Note: the PDK is modified. The flow below ran on IHP SG13G2 with a modified .lib file, in which the cells' delays, pin capacitances and power were randomly rescaled. The results are therefore not those of the original IHP SG13G2. The other PDK files (.lef, .gds, wire RC) are unchanged.

==> config.mk <==
export PLATFORM = ihp-sg13g2
export DESIGN_NAME = fetch_unit
export DESIGN_NICKNAME = d
export VERILOG_FILES = /design/src/rtl/s_machine_pkg.sv /design/src/rtl/fetch_ir_reg.sv /design/src/rtl/fetch_unit.sv
export SDC_FILE = /design/constraint.sdc
export NUM_CORES = 1
export LEC_CHECK = 0
export BUFFER_PORTS_ARGS = -buffer_cell sg13g2_buf_1
export CORE_AREA = 18 18 123 126
export DETAILED_ROUTE_END_ITERATION = 6
export DIE_AREA = 0 0 141 144
export LIB_FILES = /design/modified/sg13g2_stdcell_typ_1p20V_25C.lib
export MAX_ROUTING_LAYER = Metal4
export PLACE_DENSITY_LB_ADDON = 0.1
export SKIP_LAST_GASP = 1
export SLEW_MARGIN = 30
export SYNTH_ARGS = -nofsm -noshare
export SYNTH_HDL_FRONTEND = slang
export SYNTH_HIERARCHICAL = 1
export SYNTH_SLANG_ARGS = --single-unit
==> constraint.sdc <==
create_clock -name clk -period 1.35 [get_ports clk]
set_input_delay 0.135 -clock clk [delete_from_list [all_inputs] [get_ports clk]]
set_output_delay 0.135 -clock clk [all_outputs]
set_load 0.05 [all_outputs]
==> src/rtl/s_machine_pkg.sv <==
// Shared types and constants for the S-Machine fetch path.
package s_machine_pkg;

    localparam int PC_W   = 8;
    localparam int INST_W = 16;

    typedef logic [PC_W-1:0]   pc_t;
    typedef logic [INST_W-1:0] inst_t;

    typedef enum logic [1:0] {
        FS_RUN    = 2'd0,
        FS_DRAIN  = 2'd1,
        FS_HALTED = 2'd2
    } fetch_state_e;

    localparam pc_t RESET_PC_DEFAULT = 8'h00;

endpackage

==> src/rtl/fetch_ir_reg.sv <==
// Valid/ready instruction register between fetch and decode, with flush.
module fetch_ir_reg #(
    parameter int PC_W   = 8,
    parameter int INST_W = 16
) (
    input  logic              clk,
    input  logic              rst_n,
    input  logic              load,
    input  logic              flush,
    input  logic [INST_W-1:0] d_inst,
    input  logic [PC_W-1:0]   d_pc,
    input  logic              dec_ready,
    output logic [INST_W-1:0] ir,
    output logic [PC_W-1:0]   ir_pc,
    output logic              ir_valid
);

    logic [INST_W-1:0] ir_d, ir_q;
    logic [PC_W-1:0]   ir_pc_d, ir_pc_q;
    logic              ir_valid_d, ir_valid_q;
    logic              take;

    assign take = ir_valid_q && dec_ready;

    // Flush beats load; a take with no refill empties the register.
    always_comb begin
        ir_d       = ir_q;
        ir_pc_d    = ir_pc_q;
        ir_valid_d = ir_valid_q;
        if (flush) begin
            ir_valid_d = 1'b0;
        end else if (load) begin
            ir_d       = d_inst;
            ir_pc_d    = d_pc;
            ir_valid_d = 1'b1;
        end else if (take) begin
            ir_valid_d = 1'b0;
        end
    end

    // Register state; async reset discards any held instruction.
    always_ff @(posedge clk or negedge rst_n) begin
        if (!rst_n) begin
            ir_q       <= '0;
            ir_pc_q    <= '0;
            ir_valid_q <= 1'b0;
        end else begin
            ir_q       <= ir_d;
            ir_pc_q    <= ir_pc_d;
            ir_valid_q <= ir_valid_d;
        end
    end

    assign ir       = ir_q;
    assign ir_pc    = ir_pc_q;
    assign ir_valid = ir_valid_q;

endmodule

==> src/rtl/fetch_unit.sv <==
// S-Machine PC sequencer: PC register, run/drain/halt control, IR handoff.
module fetch_unit #(
    parameter int              PC_W     = s_machine_pkg::PC_W,
    parameter int              INST_W   = s_machine_pkg::INST_W,
    parameter logic [PC_W-1:0] RESET_PC = s_machine_pkg::RESET_PC_DEFAULT
) (
    input  logic              clk,
    input  logic              rst_n,
    output logic [PC_W-1:0]   pc,
    input  logic [INST_W-1:0] inst_in,
    output logic [INST_W-1:0] ir,
    output logic [PC_W-1:0]   ir_pc,
    output logic              ir_valid,
    input  logic              dec_ready,
    input  logic              br_en,
    input  logic [PC_W-1:0]   br_target,
    input  logic              halt_req,
    input  logic              resume,
    output logic              halted
);

    import s_machine_pkg::*;

    fetch_state_e    state_d, state_q;
    logic [PC_W-1:0] pc_d, pc_q;
    logic            halted_d, halted_q;
    logic            load;
    logic            flush;
    logic            take;

    assign take = ir_valid && dec_ready;

    // Next PC/state; a branch overrides load and stall, halt suppresses the load edge.
    always_comb begin
        pc_d     = pc_q;
        state_d  = state_q;
        halted_d = halted_q;
        load     = 1'b0;
        flush    = 1'b0;
        unique case (state_q)
            FS_RUN: begin
                if (br_en) begin
                    flush = 1'b1;
                    pc_d  = br_target;
                end else if (!halt_req && (!ir_valid || dec_ready)) begin
                    load = 1'b1;
                    pc_d = pc_q + 1'b1;
                end
                if (halt_req) state_d = FS_DRAIN;
            end
            FS_DRAIN: begin
                if (br_en) begin
                    flush    = 1'b1;
                    pc_d     = br_target;
                    state_d  = FS_HALTED;
                    halted_d = 1'b1;
                end else if (!ir_valid || take) begin
                    state_d  = FS_HALTED;
                    halted_d = 1'b1;
                end
            end
            FS_HALTED: begin
                if (br_en) pc_d = br_target;
                if (resume && !halt_req) begin
                    state_d  = FS_RUN;
                    halted_d = 1'b0;
                end
            end
            default: begin
                state_d  = FS_RUN;
                halted_d = 1'b0;
            end
        endcase
    end

    // PC, state and halted flag registers.
    always_ff @(posedge clk or negedge rst_n) begin
        if (!rst_n) begin
            pc_q     <= RESET_PC;
            state_q  <= FS_RUN;
            halted_q <= 1'b0;
        end else begin
            pc_q     <= pc_d;
            state_q  <= state_d;
            halted_q <= halted_d;
        end
    end

    fetch_ir_reg #(
        .PC_W   (PC_W),
        .INST_W (INST_W)
    ) u_ir (
        .clk       (clk),
        .rst_n     (rst_n),
        .load      (load),
        .flush     (flush),
        .d_inst    (inst_in),
        .d_pc      (pc_q),
        .dec_ready (dec_ready),
        .ir        (ir),
        .ir_pc     (ir_pc),
        .ir_valid  (ir_valid)
    );

    assign pc     = pc_q;
    assign halted = halted_q;

endmodule

==> ihp-sg13g2_excerpts/config.mk <==
# From ihp-sg13g2/config.mk (excerpt)
# A value set with ?= is a default, which the design's own settings replace.
export DONT_USE_CELLS += \
sg13g2_lgcp_1 \
sg13g2_sighold \
sg13g2_slgcp_1 \
sg13g2_dfrbp_2
export MIN_ROUTING_LAYER    ?= Metal2
export MAX_ROUTING_LAYER    ?= Metal5
==> ihp-sg13g2_excerpts/tech.lef <==
# From ihp-sg13g2/lef/sg13g2_tech.lef (excerpt)
LAYER Metal2
  TYPE ROUTING ;
  DIRECTION VERTICAL ;
  PITCH 0.48 ;
  WIDTH 0.20 ;
END Metal2
LAYER Metal3
  TYPE ROUTING ;
  DIRECTION HORIZONTAL ;
  PITCH 0.42 ;
  WIDTH 0.20 ;
END Metal3
LAYER Metal4
  TYPE ROUTING ;
  DIRECTION VERTICAL ;
  PITCH 0.48 ;
  WIDTH 0.20 ;
END Metal4
LAYER Metal5
  TYPE ROUTING ;
  DIRECTION HORIZONTAL ;
  PITCH 0.42 ;
  WIDTH 0.20 ;
END Metal5
# From ihp-sg13g2/lef/sg13g2_stdcell.lef (excerpt)
SITE CoreSite
  CLASS CORE ;
  SIZE 0.48 BY 3.78 ;
END CoreSite
==> ihp-sg13g2_excerpts/setRC.tcl <==
# From ihp-sg13g2/setRC.tcl (excerpt)
# Resistance in kohm and capacitance in pF, per um of wire. Final timing uses extracted values instead.
set_layer_rc -layer Metal2 -resistance 2.53519E-03 -capacitance 1.69121E-04
set_layer_rc -layer Metal3 -resistance 1.54329E-03 -capacitance 1.82832E-04
set_layer_rc -layer Metal4 -resistance 6.31424E-04 -capacitance 1.66454E-04
set_layer_rc -layer Metal5 -resistance 6.84051E-04 -capacitance 8.57431E-05
set_wire_rc -signal -resistance 2.07259E-03 -capacitance 1.73072E-04
set_wire_rc -clock -resistance 2.48603E-03 -capacitance 1.44812E-04
==> ihp-sg13g2_excerpts/modified/cells.lib <==
/* modified .lib (not the original values) */
/* Excerpt of the modified library that the flow read. Cells: for some kinds of gate, the type with
   the most total area after synthesis (run 1). Some cells of the worst setup path after layout (run
   1) are included. Delay tables are given for some arcs of that path, cut to the rows and columns
   near its slews and loads. Where several tables fit an arc's edges, the slowest sets its delay;
   tables that set no delay on this path are left out. The other tables are samples, cut to their
   first index points. Other cells, attributes and tables are omitted. */
/* /design/modified/sg13g2_stdcell_typ_1p20V_25C.lib (modified) */
library (sg13g2_stdcell_typ_1p20V_25C) {
  delay_model : table_lookup;
  capacitive_load_unit (1,pf);
  leakage_power_unit : "1pW";
  time_unit : "1ns";
  voltage_unit : "1V";
  input_threshold_pct_fall : 50;
  input_threshold_pct_rise : 50;
  nom_voltage : 1.2;
  output_threshold_pct_fall : 50;
  output_threshold_pct_rise : 50;
  slew_lower_threshold_pct_fall : 20;
  slew_lower_threshold_pct_rise : 20;
  slew_upper_threshold_pct_fall : 80;
  slew_upper_threshold_pct_rise : 80;
  power_lut_template (POWER_7x7ds1) {
    variable_1 : input_transition_time;
    variable_2 : total_output_net_capacitance;
  }
  lu_table_template (TIMING_DELAY_7x7ds1) {
    variable_1 : input_net_transition;
    variable_2 : total_output_net_capacitance;
  }
  power_lut_template (passive_POWER_7x1ds1) {
    variable_1 : input_transition_time;
  }
  cell (sg13g2_a22oi_1) {
    area : 10.8486;
    cell_leakage_power : 63.8779;
    pin (Y) {
      direction : "output";
      function : "!((A1*A2)+(B1*B2))";
      max_capacitance : 0.3;
      timing () {
        related_pin : "A1";
        timing_sense : negative_unate;
        timing_type : combinational;
        cell_rise (TIMING_DELAY_7x7ds1) {
          index_1 ("0.0186, 0.0966");
          index_2 ("0.001, 0.0234, 0.039");
          values ( \
            "0.0492085, 0.16885, 0.250924", \
            "0.0746455, 0.199159, 0.281572" \
          );
        }
      }
    }
    pin (A1) {
      direction : "input";
      capacitance : 0.00425195;
    }
    pin (A2) {
      direction : "input";
      capacitance : 0.0042411;
    }
    pin (B1) {
      direction : "input";
      capacitance : 0.00416188;
    }
    pin (B2) {
      direction : "input";
      capacitance : 0.00413108;
    }
  }
  cell (sg13g2_and2_1) {
    area : 9.072;
    cell_leakage_power : 127.977;
    pin (X) {
      direction : "output";
      function : "(A*B)";
      max_capacitance : 0.3;
      timing () {
        related_pin : "A";
        timing_sense : positive_unate;
        timing_type : combinational;
        cell_rise (TIMING_DELAY_7x7ds1) {
          index_1 ("0.0186, 0.0966, 0.174");
          index_2 ("0.001, 0.0234, 0.039");
          values ( \
            "0.0649715, 0.13238, 0.175209", \
            "0.0965175, 0.16488, 0.207635", \
            "0.117219, 0.186391, 0.229367" \
          );
        }
      }
    }
    pin (A) {
      direction : "input";
      capacitance : 0.0030765;
    }
    pin (B) {
      direction : "input";
      capacitance : 0.00306871;
    }
  }
  cell (sg13g2_buf_16) {
    area : 45.36;
    cell_leakage_power : 1025.19;
    pin (X) {
      direction : "output";
      function : "A";
      max_capacitance : 4.8;
    }
    pin (A) {
      direction : "input";
      capacitance : 0.0175614;
    }
  }
  cell (sg13g2_buf_8) {
    area : 23.5872;
    pin (X) {
      direction : "output";
      function : "A";
      max_capacitance : 2.4;
      timing () {
        related_pin : "A";
        timing_sense : positive_unate;
        timing_type : combinational;
        cell_rise (TIMING_DELAY_7x7ds1) {
          index_1 ("0.0966, 0.174");
          index_2 ("0.001, 0.1872");
          values ( \
            "0.0805635, 0.144218", \
            "0.101717, 0.16706" \
          );
        }
      }
    }
    pin (A) {
      direction : "input";
      capacitance : 0.00882275;
    }
  }
  cell (sg13g2_dfrbpq_1) {
    area : 48.9888;
    cell_leakage_power : 321.625;
    pin (Q) {
      direction : "output";
      function : "IQ";
      max_capacitance : 0.3;
      timing () {
        related_pin : "CLK";
        timing_sense : non_unate;
        timing_type : rising_edge;
        cell_fall (TIMING_DELAY_7x7ds1) {
          index_1 ("0.0186, 0.0966");
          index_2 ("0.001, 0.0234, 0.039");
          values ( \
            "0.166628, 0.225847, 0.263229", \
            "0.207246, 0.266601, 0.304131" \
          );
        }
      }
    }
    pin (CLK) {
      direction : "input";
      capacitance : 0.00354519;
      internal_power () {
        rise_power (passive_POWER_7x1ds1) {
          index_1 ("0.0186, 0.0966, 0.174");
          values ( \
            "0.0131457, 0.012686, 0.0127174" \
          );
        }
      }
    }
    pin (D) {
      direction : "input";
      capacitance : 0.00181711;
    }
    pin (RESET_B) {
      direction : "input";
      capacitance : 0.00651092;
    }
    ff (IQ,IQN) {
      clear : "RESET_B'";
      clocked_on : "CLK";
      next_state : "D";
    }
  }
  cell (sg13g2_inv_1) {
    area : 5.4432;
    cell_leakage_power : 46.6224;
    pin (Y) {
      direction : "output";
      function : "!(A)";
      max_capacitance : 0.3;
      timing () {
        related_pin : "A";
        timing_sense : negative_unate;
        timing_type : combinational;
        cell_rise (TIMING_DELAY_7x7ds1) {
          index_1 ("0.0186, 0.0966, 0.174");
          index_2 ("0.001, 0.0234");
          values ( \
            "0.0183026, 0.0755582", \
            "0.0354517, 0.113367", \
            "0.0440188, 0.143317" \
          );
        }
      }
    }
    pin (A) {
      direction : "input";
      capacitance : 0.00332624;
    }
  }
  cell (sg13g2_mux2_1) {
    area : 18.144;
    cell_leakage_power : 133.023;
    pin (X) {
      direction : "output";
      function : "(!S*A0)+(S*A1)";
      max_capacitance : 0.3;
      timing () {
        related_pin : "S";
        timing_sense : negative_unate;
        timing_type : combinational;
        when : "(A0 * !A1)";
        cell_fall (TIMING_DELAY_7x7ds1) {
          index_1 ("0.0186, 0.0966");
          index_2 ("0.001, 0.0234");
          values ( \
            "0.153854, 0.227199", \
            "0.190911, 0.264177" \
          );
        }
      }
      internal_power () {
        related_pin : "S";
        rise_power (POWER_7x7ds1) {
          index_1 ("0.0186, 0.0966");
          index_2 ("0.001, 0.0234");
          values ( \
            "0.0143413, 0.0149426", \
            "0.014197, 0.0147678" \
          );
        }
      }
    }
    pin (A0) {
      direction : "input";
      capacitance : 0.00408741;
    }
    pin (A1) {
      direction : "input";
      capacitance : 0.00424038;
    }
    pin (S) {
      direction : "input";
      capacitance : 0.00742396;
    }
  }
  cell (sg13g2_nand2_1) {
    area : 7.2576;
    cell_leakage_power : 74.746;
    pin (Y) {
      direction : "output";
      function : "!(A*B)";
      max_capacitance : 0.3;
      timing () {
        related_pin : "A";
        timing_sense : negative_unate;
        timing_type : combinational;
        cell_rise (TIMING_DELAY_7x7ds1) {
          index_1 ("0.0186, 0.0966, 0.174");
          index_2 ("0.001, 0.0234");
          values ( \
            "0.0279431, 0.106838", \
            "0.0537579, 0.159301", \
            "0.0666405, 0.200869" \
          );
        }
      }
    }
    pin (A) {
      direction : "input";
      capacitance : 0.00288593;
    }
    pin (B) {
      direction : "input";
      capacitance : 0.00297812;
    }
  }
  cell (sg13g2_nor2b_2) {
    area : 12.7008;
    pin (Y) {
      direction : "output";
      function : "!(A+!B_N)";
      max_capacitance : 0.6;
      timing () {
        related_pin : "B_N";
        timing_sense : positive_unate;
        timing_type : combinational;
        cell_rise (TIMING_DELAY_7x7ds1) {
          index_1 ("0.0966, 0.174");
          index_2 ("0.001, 0.0468");
          values ( \
            "0.172544, 0.373148", \
            "0.209908, 0.411686" \
          );
        }
      }
    }
    pin (A) {
      direction : "input";
      capacitance : 0.00691941;
    }
    pin (B_N) {
      direction : "input";
      capacitance : 0.00327017;
    }
  }
  cell (sg13g2_nor3_2) {
    area : 16.3296;
    pin (Y) {
      direction : "output";
      function : "!(A+B+C)";
      max_capacitance : 0.6;
      timing () {
        related_pin : "C";
        timing_sense : negative_unate;
        timing_type : combinational;
        cell_rise (TIMING_DELAY_7x7ds1) {
          index_1 ("0.0186, 0.0966");
          index_2 ("0.001, 0.0468");
          values ( \
            "0.0685209, 0.375218", \
            "0.102901, 0.418602" \
          );
        }
      }
    }
    pin (A) {
      direction : "input";
      capacitance : 0.00702682;
    }
    pin (B) {
      direction : "input";
      capacitance : 0.0070172;
    }
    pin (C) {
      direction : "input";
      capacitance : 0.00679766;
    }
  }
  cell (sg13g2_nor4_2) {
    area : 21.7728;
    cell_leakage_power : 117.726;
    pin (Y) {
      direction : "output";
      function : "!(A+B+C+D)";
      max_capacitance : 0.6;
    }
    pin (A) {
      direction : "input";
      capacitance : 0.00702583;
    }
    pin (B) {
      direction : "input";
      capacitance : 0.00697494;
    }
    pin (C) {
      direction : "input";
      capacitance : 0.00691991;
    }
    pin (D) {
      direction : "input";
      capacitance : 0.00675144;
    }
  }
  cell (sg13g2_o21ai_1) {
    area : 9.072;
    cell_leakage_power : 119.042;
    pin (Y) {
      direction : "output";
      function : "!((A1+A2)*B1)";
      max_capacitance : 0.3;
      timing () {
        related_pin : "A1";
        timing_sense : negative_unate;
        timing_type : combinational;
        cell_rise (TIMING_DELAY_7x7ds1) {
          index_1 ("0.0186, 0.0966");
          index_2 ("0.001, 0.0234");
          values ( \
            "0.0748625, 0.250462", \
            "0.10679, 0.286756" \
          );
        }
      }
      internal_power () {
        related_pin : "B1";
        rise_power (POWER_7x7ds1) {
          index_1 ("0.0186, 0.0966, 0.174");
          index_2 ("0.001, 0.0234");
          values ( \
            "0.00146722, 0.00191215", \
            "0.00133435, 0.00170767", \
            "0.00146281, 0.00158234" \
          );
        }
      }
    }
    pin (A1) {
      direction : "input";
      capacitance : 0.00428187;
    }
    pin (A2) {
      direction : "input";
      capacitance : 0.00424256;
    }
    pin (B1) {
      direction : "input";
      capacitance : 0.00407623;
    }
  }
  cell (sg13g2_or2_1) {
    area : 9.072;
    cell_leakage_power : 70.0859;
    pin (X) {
      direction : "output";
      function : "(A+B)";
      max_capacitance : 0.3;
    }
    pin (A) {
      direction : "input";
      capacitance : 0.002765;
    }
    pin (B) {
      direction : "input";
      capacitance : 0.00257277;
    }
  }
  cell (sg13g2_or3_1) {
    area : 12.7008;
    pin (X) {
      direction : "output";
      function : "(A+B+C)";
      max_capacitance : 0.3;
      timing () {
        related_pin : "A";
        timing_sense : positive_unate;
        timing_type : combinational;
        cell_fall (TIMING_DELAY_7x7ds1) {
          index_1 ("0.0186, 0.0966");
          index_2 ("0.001, 0.0234, 0.039");
          values ( \
            "0.187481, 0.293152, 0.346553", \
            "0.225562, 0.331452, 0.385356" \
          );
        }
      }
    }
    pin (A) {
      direction : "input";
      capacitance : 0.00290554;
    }
    pin (B) {
      direction : "input";
      capacitance : 0.00283095;
    }
    pin (C) {
      direction : "input";
      capacitance : 0.00269145;
    }
  }
}
(results with the modified .lib)
# --- Cells and area after synthesis (run 1), for the excerpt's cell types ---
synth_cells_by_type:
  columns: ["cell", "count", "total_area_um2"]
  rows:
  - ["dfrbpq_1", 36, 1763.6]
  - ["mux2_1", 20, 362.9]
  - ["o21ai_1", 20, 181.4]
  - ["buf_16", 3, 136.1]
  - ["a22oi_1", 7, 75.9]
  - ["nand2_1", 8, 58.1]
  - ["inv_1", 10, 54.4]
  - ["buf_8", 2, 47.2]
  - ["nor4_2", 2, 43.5]
  - ["or2_1", 3, 27.2]
  - ["nor2b_2", 2, 25.4]
  - ["and2_1", 2, 18.1]
  - ["nor3_2", 1, 16.3]
  - ["or3_1", 1, 12.7]
  - ["other types (15)", 36, 390.1]
  - ["total", 153, 3213.0]

# --- Slew, load and delay along the final worst setup path (run 1) ---
# Extracted parasitics: loads include the wires, and delays are computed at the effective capacitance, not at the whole load.
layout_path_start:
  kind: "register to register"
  launch_clk_at_ns: 0.1921
layout_arcs:
  columns: ["cell", "arc", "edge_in_out", "wire_delay_in_ns", "in_slew_ns", "output_load_pF", "cell_delay_ns", "out_arrival_ns"]
  rows:
  - ["dfrbpq_1", "CLK to Q", "rise to fall", 0.0000, 0.0384, 0.0070, 0.1927, 0.3848]
  - ["or3_1", "A to X", "fall to fall", 0.0000, 0.0330, 0.0117, 0.2449, 0.6297]
  - ["nor3_2", "C to Y", "fall to rise", 0.0002, 0.0836, 0.0071, 0.1392, 0.7691]
  - ["nor2b_2", "B_N to Y", "rise to rise", 0.0001, 0.1305, 0.0096, 0.2264, 0.9956]
  - ["buf_8", "A to X", "rise to rise", 0.0001, 0.1008, 0.0481, 0.0974, 1.0930]
  - ["buf_1", "A to X", "rise to rise", 0.0005, 0.0336, 0.0169, 0.0883, 1.1819]
  - ["mux2_1", "S to X", "rise to fall", 0.0001, 0.0659, 0.0021, 0.1800, 1.3620]
layout_capture:
  arrival_time_ns: 1.3620
  required_ns: 1.4164
  path_slack_ns: 0.0544

(results with the modified .lib)
==> run summary, run 1 <==
At the pin with the least slew margin, the transition time is 0.260 ns. The post-layout worst setup margin was 0.0544 ns; the clock latency reported for the late side of the worst-skew pair was 0.19 ns. Across the placement rows, the number of tap cells is 0.

The H-tree was split into 3 levels. For the required time of the worst setup path, the log shows 1.42 ns. The tools report the global router's overall resource usage as 6.49%. The number of cells on the worst reg-to-reg path is 6.

The tools report the maximum operating frequency as 0.772 GHz. Measured against its own limit, the worst slew margin works out to 89.6%. The pin count of the biggest net entering global routing was 9; the count of input and output buffers was 63. Cell at the root of the clock tree: buf_4. The run gives 4 as the count of synthesis-stage warnings from yosys. The worst-case setup slack after placement was 0.000735 ns; the max-cap check violation count was 0. Once layout is complete, the cells apart from fillers number 256. The tools report the number of hold-slack violations in the final timing report as 0. In this run the mean area of a mapped cell was 21.0 um^2. The die covers 0.0203 mm^2. In this run the worst path has a maximum fanout of 6.

0 antenna diodes ended up in the layout. TritonCTS built the clock tree. Counting instances, the worst hold path has a depth of 2.

The routed layout has 1,429 vias. The final antenna-violating net count was 0. In this run the worst hold path is classified as input pin to flip-flop.

The via count normalized by instance count came out at 5.58. The max-slew violation total from the final report is 0. The worst setup path is captured at a flip-flop. Startpoint type of the worst setup path: a flip-flop. Peak ir drop on the vdd network: 0.00588 V. The tools report the synthesized net count as 183.

The logs give 1,557 for the via count of the first global-routing pass and 6760 um for the total wire length. For this run, design rule violations remaining after detail routing come to 0. The core region is 0.0111 mm^2.

The cell count after synthesis came out at 153. In the final layout, the share of cells above drive strength 1 is 13.3%. Final hold analysis gives a worst-case slack of 0.138 ns. The global placement routability congestion is 0.616, and the clock sink count is 36. At the worst endpoint, the arrival time is 1.36 ns. The first global-routing pass estimated 10,400 um of wire.

Buffers inserted during clock tree synthesis total 9. The floorplan has 28 rows. The per-cell routed wire length was 26.4 um; the total global routing overflow was 0. The final setup violation count came out at 0. After the last flow step, the layout net total stands at 281. For this run, the register share of the synthesized area comes to 54.9%.

The run finished with clean final reports. The die is 144 um tall. The total half-perimeter wirelength after legalization and detailed placement is 5480 um.

The post-synthesis to final-layout area growth was 24.0%. The tools report the leakage component of the power as 424 nW. Counting distinct cell types in the post-synthesis netlist gives 29. The logs give 0 for the number of max-fanout violations in the final report and 64 for the number of ports placed on the die boundary.

For the post-synth design cell area, the log shows 0.00321 mm^2. Counting flops and latches in the post-synthesis netlist gives 36. The critical path is of the flip-flop to flip-flop type. The pre-antenna-repair detailed-routing pass consisted of 4 iterations. Setup repair after global routing could not meet its margin everywhere. The total power per unit cell area is 1380 mW/mm^2, and the maximum number of buffers from clock root to sink is 2.

For this configuration, the core starts out at a cell density of 29.0%. In this run the horizontal extent of the chip is 141 um. Once placement completed, the tool counted placed cells totaling 237. The worst path in the final design needs a cycle of 1.30 ns, including I/O delays and setup. The logs give 38 for the first-iteration detailed-routing DRC count and 0.00345 ns for the worst clock skew.

The initial antenna violation count was 0. In the finished design, the share of the clock period the worst path needs comes to 96.0%. The register clock-pin slew on the reported worst setup and hold paths works out to 0.04 ns.
-- path summary, 6_finish.rpt --
check | from | end | slack, ns
worst max-delay path | state_q[0] | u_ir/ir_pc[0] | 0.05
worst min-delay path | inst_in[2] | u_ir/ir[2] | 0.14
worst max register to register | state_q[0] | u_ir/ir_pc[0] | 0.05
worst min register to register | u_ir/ir[3] | u_ir/ir[3] | 0.36
max in group asynchronous | rst_n | u_ir/ir[4] | 0.71
min in group asynchronous | rst_n | pc[2] | 0.19
-- Yosys cell counts --
library cell	n	area, um^2
inv_1	10	54.4
nor4_2	2	43.5
mux2_2	4	79.8
and2_1	2	18.1
nand2b_1	6	54.4
nor2b_2	2	25.4
nand2_1	8	58.1
nand4_1	2	21.8
or2_2	1	10.9
nor3_1	2	18.1
a21oi_1	3	27.2
a22oi_1	7	75.9
o21ai_1	20	181
buf_8	2	47.2
or3_1	1	12.7
buf_4	1	14.5
a21oi_2	1	14.5
buf_2	2	18.1
or2_1	3	27.2
mux2_1	20	363
buf_1	2	14.5
nor2b_1	1	9.07
buf_16	3	136
nor2_1	4	29.0
dfrbpq_1	36	1760
nor3_2	1	16.3
nand3_1	3	27.2
and3_1	1	12.7
nand3b_1	3	38.1
-- through the flow --
step                instance area [um^2]  util (%)  total power (W)  setup TNS, ns
finish                              3980      36.0          0.00551              0
global route                        3980      36.0          0.00578         -0.134
CTS                                 3940      35.6          0.00557              0
detailed placement                  3730      33.7          0.00491              0
global placement                    3730      33.7          0.00488              0
floorplan                           3220         -          0.00444         -0.317
-- registers in the layout, indices dropped and copies added, names as in the netlist --
name           flops
state_q            2
u_ir/ir           16
pc                 8
u_ir/ir_pc         8
halted             1
u_ir/ir_valid      1
-- report_power, final --
group          switching, W  internal, W
Clock              0.000301     0.000350
Combinational       0.00141     0.000725
Sequential         0.000197      0.00253
-- critical path, cell delays in order (launching register included) --
cell	delay [ns]
dfrbpq_1	0.19
or3_1	0.24
nor3_2	0.14
nor2b_2	0.23
buf_8	0.10
buf_1	0.09
mux2_1	0.18
-- metal layers --
layer | wire, um | vias up | share of wire (%) | global-route usage [%]
Metal2 | 3420 | 643 | 51 | 11.3
Metal1 | - | 765 | - | -
Metal4 | 78 | 0 | 1.2 | 0
Metal5 | 0 | - | 0 | -
Metal3 | 3260 | 21 | 48 | 7.85
-- cells in the final DEF (no fill, tap or decap), types with 4 or more instances in the layout --
cell | netlist | final
mux2_1 | 20 | 20
mux2_2 | 4 | 4
nand2_1 | 8 | 8
nor2_1 | 4 | 4
nand2b_1 | 6 | 6
buf_8 | 2 | 4
a22oi_1 | 7 | 7
buf_1 | 2 | 92
o21ai_1 | 20 | 20
buf_4 | 1 | 14
dfrbpq_1 | 36 | 35
inv_1 | 10 | 10
-- what timing repair did --
action,in CTS,in global routing
setup buffers,0,3
gates resized for setup,0,1
setup endpoints to repair,2,25
cloned,0,0
hold buffers,0,0
pin swaps,1,1
-- logic make-up (layout without fill, tap and decap cells) --
family,after synthesis,in the layout,share of synthesized area (%)
AND/OR/NAND/NOR,42,42,13.2
flip-flops,36,36,54.9
buffers and inverters,20,123,8.87
multiplexers,24,24,13.8
AO/OA/AOI/OAI,31,31,9.31
-- cell type report --
class | instances | area [um^2]
inverters | 10 | 54.4
flip-flops and latches | 36 | 1770
clock buffers | 16 | 210
repair buffers | 97 | 782
multi-input cells | 97 | 1170
fillers | 728 | 7090
(Power assumes the default switching activity.)
==> inputs of run 2 (changes only) <==
CTS_CLUSTER_SIZE = 7   (was default)
MAX_ROUTING_LAYER = default   (was Metal4)
SLEW_MARGIN = default   (was 30)
(results with the modified .lib)
==> run summary, run 2 (synthesis gave the netlist of run 1 again) <==
Total power for the finished layout comes to 0.00551 W. The maximum operating frequency came out at 0.772 GHz. Adding up every negative setup slack in the final design gives 0 ns.

The post-synthesis to final-layout area growth came out at 23.9%. The startpoint type of the worst setup path is a flip-flop. CTS built an H-tree with a depth of 3. In this run the horizontal extent of the chip is 141 um.

Along the worst path, the maximum fanout reaches 8. The initial antenna violation count is 0, and the clock period minus worst slack is 1.30 ns. The floorplan step defined a die boundary enclosing 0.0203 mm^2. The ratio of cells with drive above 1 in the final layout was 12.8%. For the worst flop-to-flop path, the logic depth is 6. The run gives 0.00117 mm^2 as the multi-input logic area. The share of the clock period used by the worst path was 96.0%; the number of hold-slack violations in the final timing report was 0. The worst clock skew was 0.00299 ns; the number of tap instances was 0. Antenna cell count: 0. Count of unresolved DRC violations after routing: 0. In the layout the commonest cells are buf_1, dfrbpq_1, o21ai_1, mux2_1, buf_4. Row generation in the floorplan step produced 28 rows.

For the starting density of the core, the log shows 29.0%. The core footprint is 0.0111 mm^2, and the count of input and output buffers is 63. The layout net count is 283. IR analysis of the VDD net gives a maximum drop of 0.00603 V. Summed over all cells, the static leakage comes to 424 nW.

The run finished with clean final reports. The final cell count without fillers is 258, and the final setup violation count is 0. The tools report the area taken by flip-flops and latches as 0.00177 mm^2.

The path with the worst hold slack has its endpoint at u_ir/ir[2]. The worst register-to-register path begins at state_q[0]. The max-slew violation total from the final report is 0. The tools report the length of the first detailed-routing pass in iterations as 4.

The tools report the total half-perimeter wirelength after legalization and detailed placement as 5480 um. During I/O placement, the number of pins put on the boundary was 64. At the pin with the least slew margin, the transition time is 0.280 ns.

The tools report the required time of the worst setup path as 1.42 ns. Dividing total power by cell area gives a power density of 1380 mW/mm^2. At the end of routability-driven placement, the weighted congestion stood at 0.498.

By startpoint and endpoint, the worst setup path is classified as flip-flop to flip-flop. Via count: 1,437. The detailed router finished its first iteration with 27 violations. The tree is rooted in a buf_4.

The flip-flop count of the largest register after layout was 16; the placed instance count was 237. The first global-routing pass estimated 10,400 um of wire. Total clock buffers created by CTS: 9.

The number of filler instances in the final layout came out at 727. In this run the most critical hold path is launched from inst_in[2]. The max-cap check violation count is 0. STA puts the critical path data arrival time at 1.36 ns. The leading cell type in the layout, fill and taps excluded was buf_1. Setup repair after global routing could not meet its margin everywhere. The tools report the destination of the worst register-to-register timing path as u_ir/ir_pc[0].

The via count of the first global-routing pass was 1,547. The die outline height is 144 um, and the number of instances on the worst hold path is 2. The run gives 0.19 ns as the clock latency reported for the late side of the worst-skew pair.

STA classifies the critical path endpoint as a flip-flop. The routed design has 6780 um of wire. The count of nets left with antenna violations once routing finished came out at 0.

TritonCTS built the clock tree. The logs give 4.70% for the global router's overall resource usage and 0 for the number of max-fanout violations in the final report. The final core utilization is 36.0%, and the via count normalized by instance count is 5.57. After detailed routing, the average wire length per cell comes to 26.3 um. The total overflow left after global routing is 0. The longest clock path from root to sink contains 2 buffers. The hold-fix buffer count after cts is 0. The logs give 9 for the pin count of the biggest net entering global routing and 88.8% for the headroom to the max-slew limit. Reg2reg setup slack: 0.05 ns. Clock-pin slew was measured on the worst setup and hold paths at 0.04 ns. The worst hold path belongs to the class input pin to flip-flop. The clock drives 36 sinks.
run 2: area by class of cell:
| type | instances | area share [%] |
|---|---|---|
| Sequential cell | 36 | 44.3 |
| Clock buffer | 16 | 5.28 |
| Multi-Input combinational cell | 97 | 29.4 |
| Timing Repair Buffer | 99 | 19.6 |
| Inverter | 10 | 1.37 |
run 2: how the worst max path moves through the flow:
stage	slack [ns]	endpoint	startpoint	cells after the start
detailed placement	0.0007	u_ir/ir_pc[3]	br_en	7
floorplan	-0.02	u_ir/ir_pc[3]	state_q[1]	8
global placement	0.03	u_ir/ir_pc[1]	br_en	7
global route	-0.02	u_ir/ir_pc[3]	state_q[0]	6
finish	0.05	u_ir/ir_pc[0]	state_q[0]	6
CTS	0.02	pc[5]	state_q[0]	8
run 2: power breakdown:
part	switching, W	total [W]	internal, W
Sequential	0.000197	0.00273	0.00253
Clock	0.000301	0.000651	0.000350
Combinational	0.00141	0.00213	0.000721
Total	0.00191	0.00551	0.00361
run 2: repair_timing:
action                                  in CTS  in global routing
pin swaps                                    1                  1
resized for setup                            0                  1
endpoints found under the setup margin       2                 25
setup buffers                                0                  5
run 2: per-stage QoR:
stage | instance area, um^2 | hold slack, ns | setup slack [ns]
2_1_floorplan | 3220 | 0.240 | -0.0166
3_3_place_gp | 3730 | 0.340 | 0.0279
3_5_place_dp | 3730 | 0.338 | 0.000735
4_1_cts | 3940 | 0.125 | 0.0226
5_1_grt | 3980 | 0.126 | -0.0179
6_report | 3980 | 0.138 | 0.0539
run 2: worst max-delay path: stages (launching register included):
cell and delay, ns:
dfrbpq_1 0.19, or3_1 0.24, nor3_2 0.14, nor2b_2 0.23, buf_8 0.10, buf_1 0.09
mux2_1 0.18
run 2: per-layer routing:
layer / track usage, % / wire (um) / part of all wire (%) / vias to the layer above
Metal1: - / - / - / 768
Metal5: 0 / 0 / 0 / -
Metal2: 11.3 / 3410 / 50 / 655
Metal3: 7.85 / 3320 / 49 / 14
Metal4: 0 / 52 / 0.77 / 0
==> inputs of run 3 (changes only) <==
PLACE_DENSITY = 0.51   (was default)
PLACE_DENSITY_LB_ADDON = default   (was 0.1)
(results with the modified .lib)
==> run summary, run 3 (synthesis gave the netlist of run 1 again) <==
For the routed length on Metal4, the log shows 28 um. For this design, the sink count on the clock tree is 36. The core footprint was 0.0111 mm^2; the leakage component of the power was 423 nW. The run finished with clean final reports. The count of nets left with antenna violations once routing finished came out at 0. After clock tree synthesis, the clock-pin slew on the worst setup and hold paths is 0.04 ns. In this run, the number of DRC markers left after iteration 0 of detailed routing was 52.

Reg2reg setup slack: 0.01 ns. The pin count of the biggest net entering global routing came out at 9. Of the cells placed in the final design, the portion with a size suffix greater than 1 is 14.1%.

The register with the most flip-flops in the layout has 16 of them. In this run the critical register-to-register path is captured at u_ir/ir[1]. For the worst flop-to-flop path, the logic depth is 6. Startpoint type of the worst setup path: a flip-flop. Hold path startpoint: inst_in[4]. The run gives 2950 um as the Metal3 layer wire length in the routed design.

The total clock buffers created by CTS was 9. After the last flow step, the layout net total stands at 281. The die is 144 um tall. The number of levels in the clock H-tree is 3, and the post-synthesis to final-layout area growth is 25.9%. The run gives 0 as the initial antenna violation count. TritonCTS built the clock tree. The max-slew violation total from the final report was 0. The worst-case IR drop observed on VDD is 0.00899 V. The total wire length is 6490 um, and the maximum operating frequency is 0.748 GHz.

The library cells used most frequently in the layout, excluding fill and tap cells, are buf_1, dfrbpq_1, o21ai_1, mux2_1, buf_4. Kind of critical path: flip-flop to flip-flop. End of the worst hold path: u_ir/ir[4]. STA puts the critical path data arrival time at 1.40 ns.

The tools report the capturing element type of the critical path as a flip-flop. In this run the count of I/O pins placed on the die edge is 64. The length of the first detailed-routing pass in iterations was 4. The slew at the pin closest to its max-slew limit came out at 0.232 ns.

The wire-length estimate of the detail-placed layout is 5120 um. The hold-fix buffer count after cts came out at 0. The die is 141 um wide. The leading cell type in the layout, fill and taps excluded is buf_1. The number of max-fanout violations in the final report came out at 0. Setup repair after global routing could not meet its margin everywhere. At the worst endpoint, the required time is 1.42 ns. The tools report the via count of the first global-routing pass as 1,529. The starting density of the core is 29.0%. The die covers 0.0203 mm^2. The design received a total of 0 well taps at floorplan. Count of input and output buffers: 63. The cell at the root of the clock tree was buf_4. The tools report the final setup violation count as 0. The highest net fanout along the worst path came out at 7. Excluding fillers, the count of instances in the completed layout stands at 256.

In the routed design, unresolved DRC markers number 0. The number of placed instances, taps included, is 237. Per-cell routed wire length: 25.3 um. Across the run, the number of max-cap violations was 0. Global routing used 4.62% of the available tracks. The longest clock path from root to sink contains 2 buffers. At the end of routability-driven placement, the weighted congestion stood at 0.541.

The headroom to the max-slew limit is 90.7%. The worst hold path was traced through 2 stages. For the via count, the log shows 1,383. On the final layout, the worst hold slack is 0.142 ns. In the finished design, the share of the clock period the worst path needs comes to 99.0%. The tools report the reg-to-reg startpoint as state_q[1]. In the routed layout, each cell is associated on average with a via count of 5.40.

The clock period minus worst slack is 1.34 ns. The clock reaches the later pin of the worst-skew pair after 0.20 ns. For this design the ratio of total power to cell area is 1370 mW/mm^2.

The path class of the tightest hold or removal check is input pin to flip-flop. The antenna cell count is 0, and the wire length on Metal2 is 3510 um. The first global-routing pass estimated 10,100 um of wire. The floorplan has 28 rows.

Global routing finished with a remaining overflow of 0. On the final layout, the worst clock skew is 0.00539 ns. The run gives 0 as the number of hold-slack violations in the final timing report.
[run 3: cell count changes in the layout (fill, tap and decap cells not counted), sizes merged]
cell | previous run | this run
buf | 115 | 113
[run 3: routing by layer]
layer	track usage, %	share of wire [%]	vias to the layer above
Metal1	-	-	764
Metal2	11.1	54	613
Metal3	7.71	45	6
Metal4	0	0.43	0
Metal5	0	0	-
[run 3: cell type report]
class,instances,area [um^2]
multi-input cells,97,1170
repair buffers,97,844
flip-flops and latches,36,1770
inverters,10,54.4
clock buffers,16,210
fillers,718,7030
[run 3: report_power, final]
group          switching (W)  internal, W  total, W
Sequential          0.000203      0.00254   0.00274
Clock               0.000297     0.000350  0.000647
Combinational        0.00139     0.000750   0.00214
Total                0.00189      0.00363   0.00553
[run 3: what timing repair did]
action,4_1_cts,5_1_grt
setup buffers,0,4
gates resized for setup,1,4
pin swaps,1,5
endpoints found under the setup margin,17,24
[run 3: per-stage QoR]
step	worst slack, ns	TNS, ns	util, %	total power, W	instance area, um^2
after detailed placement	-0.0145	-0.130	33.8	0.00489	3740
after global routing	-0.0583	-1.03	36.5	0.00580	4050
after global placement	-0.000166	-0.000329	33.8	0.00488	3740
final	0.0138	0	36.5	0.00553	4050
after CTS	0.00927	0	35.7	0.00555	3960
after floorplan	-0.0166	-0.317	-	0.00444	3220
[run 3: critical path, stage by stage (launching register included)]
cell,delay [ns]
dfrbpq_2,0.20
or3_1,0.25
nor3_2,0.17
nor2b_2,0.25
buf_8,0.11
buf_16,0.07
mux2_1,0.17
[run 3: how the worst max path moves through the flow]
stage	startpoint	end
after floorplan	state_q[1]	u_ir/ir_pc[3]
after global placement	br_en	u_ir/ir[9]
after detailed placement	state_q[0]	u_ir/ir[11]
after CTS	state_q[0]	u_ir/ir[1]
after global routing	state_q[1]	u_ir/ir_pc[7]
final	state_q[1]	u_ir/ir[1]
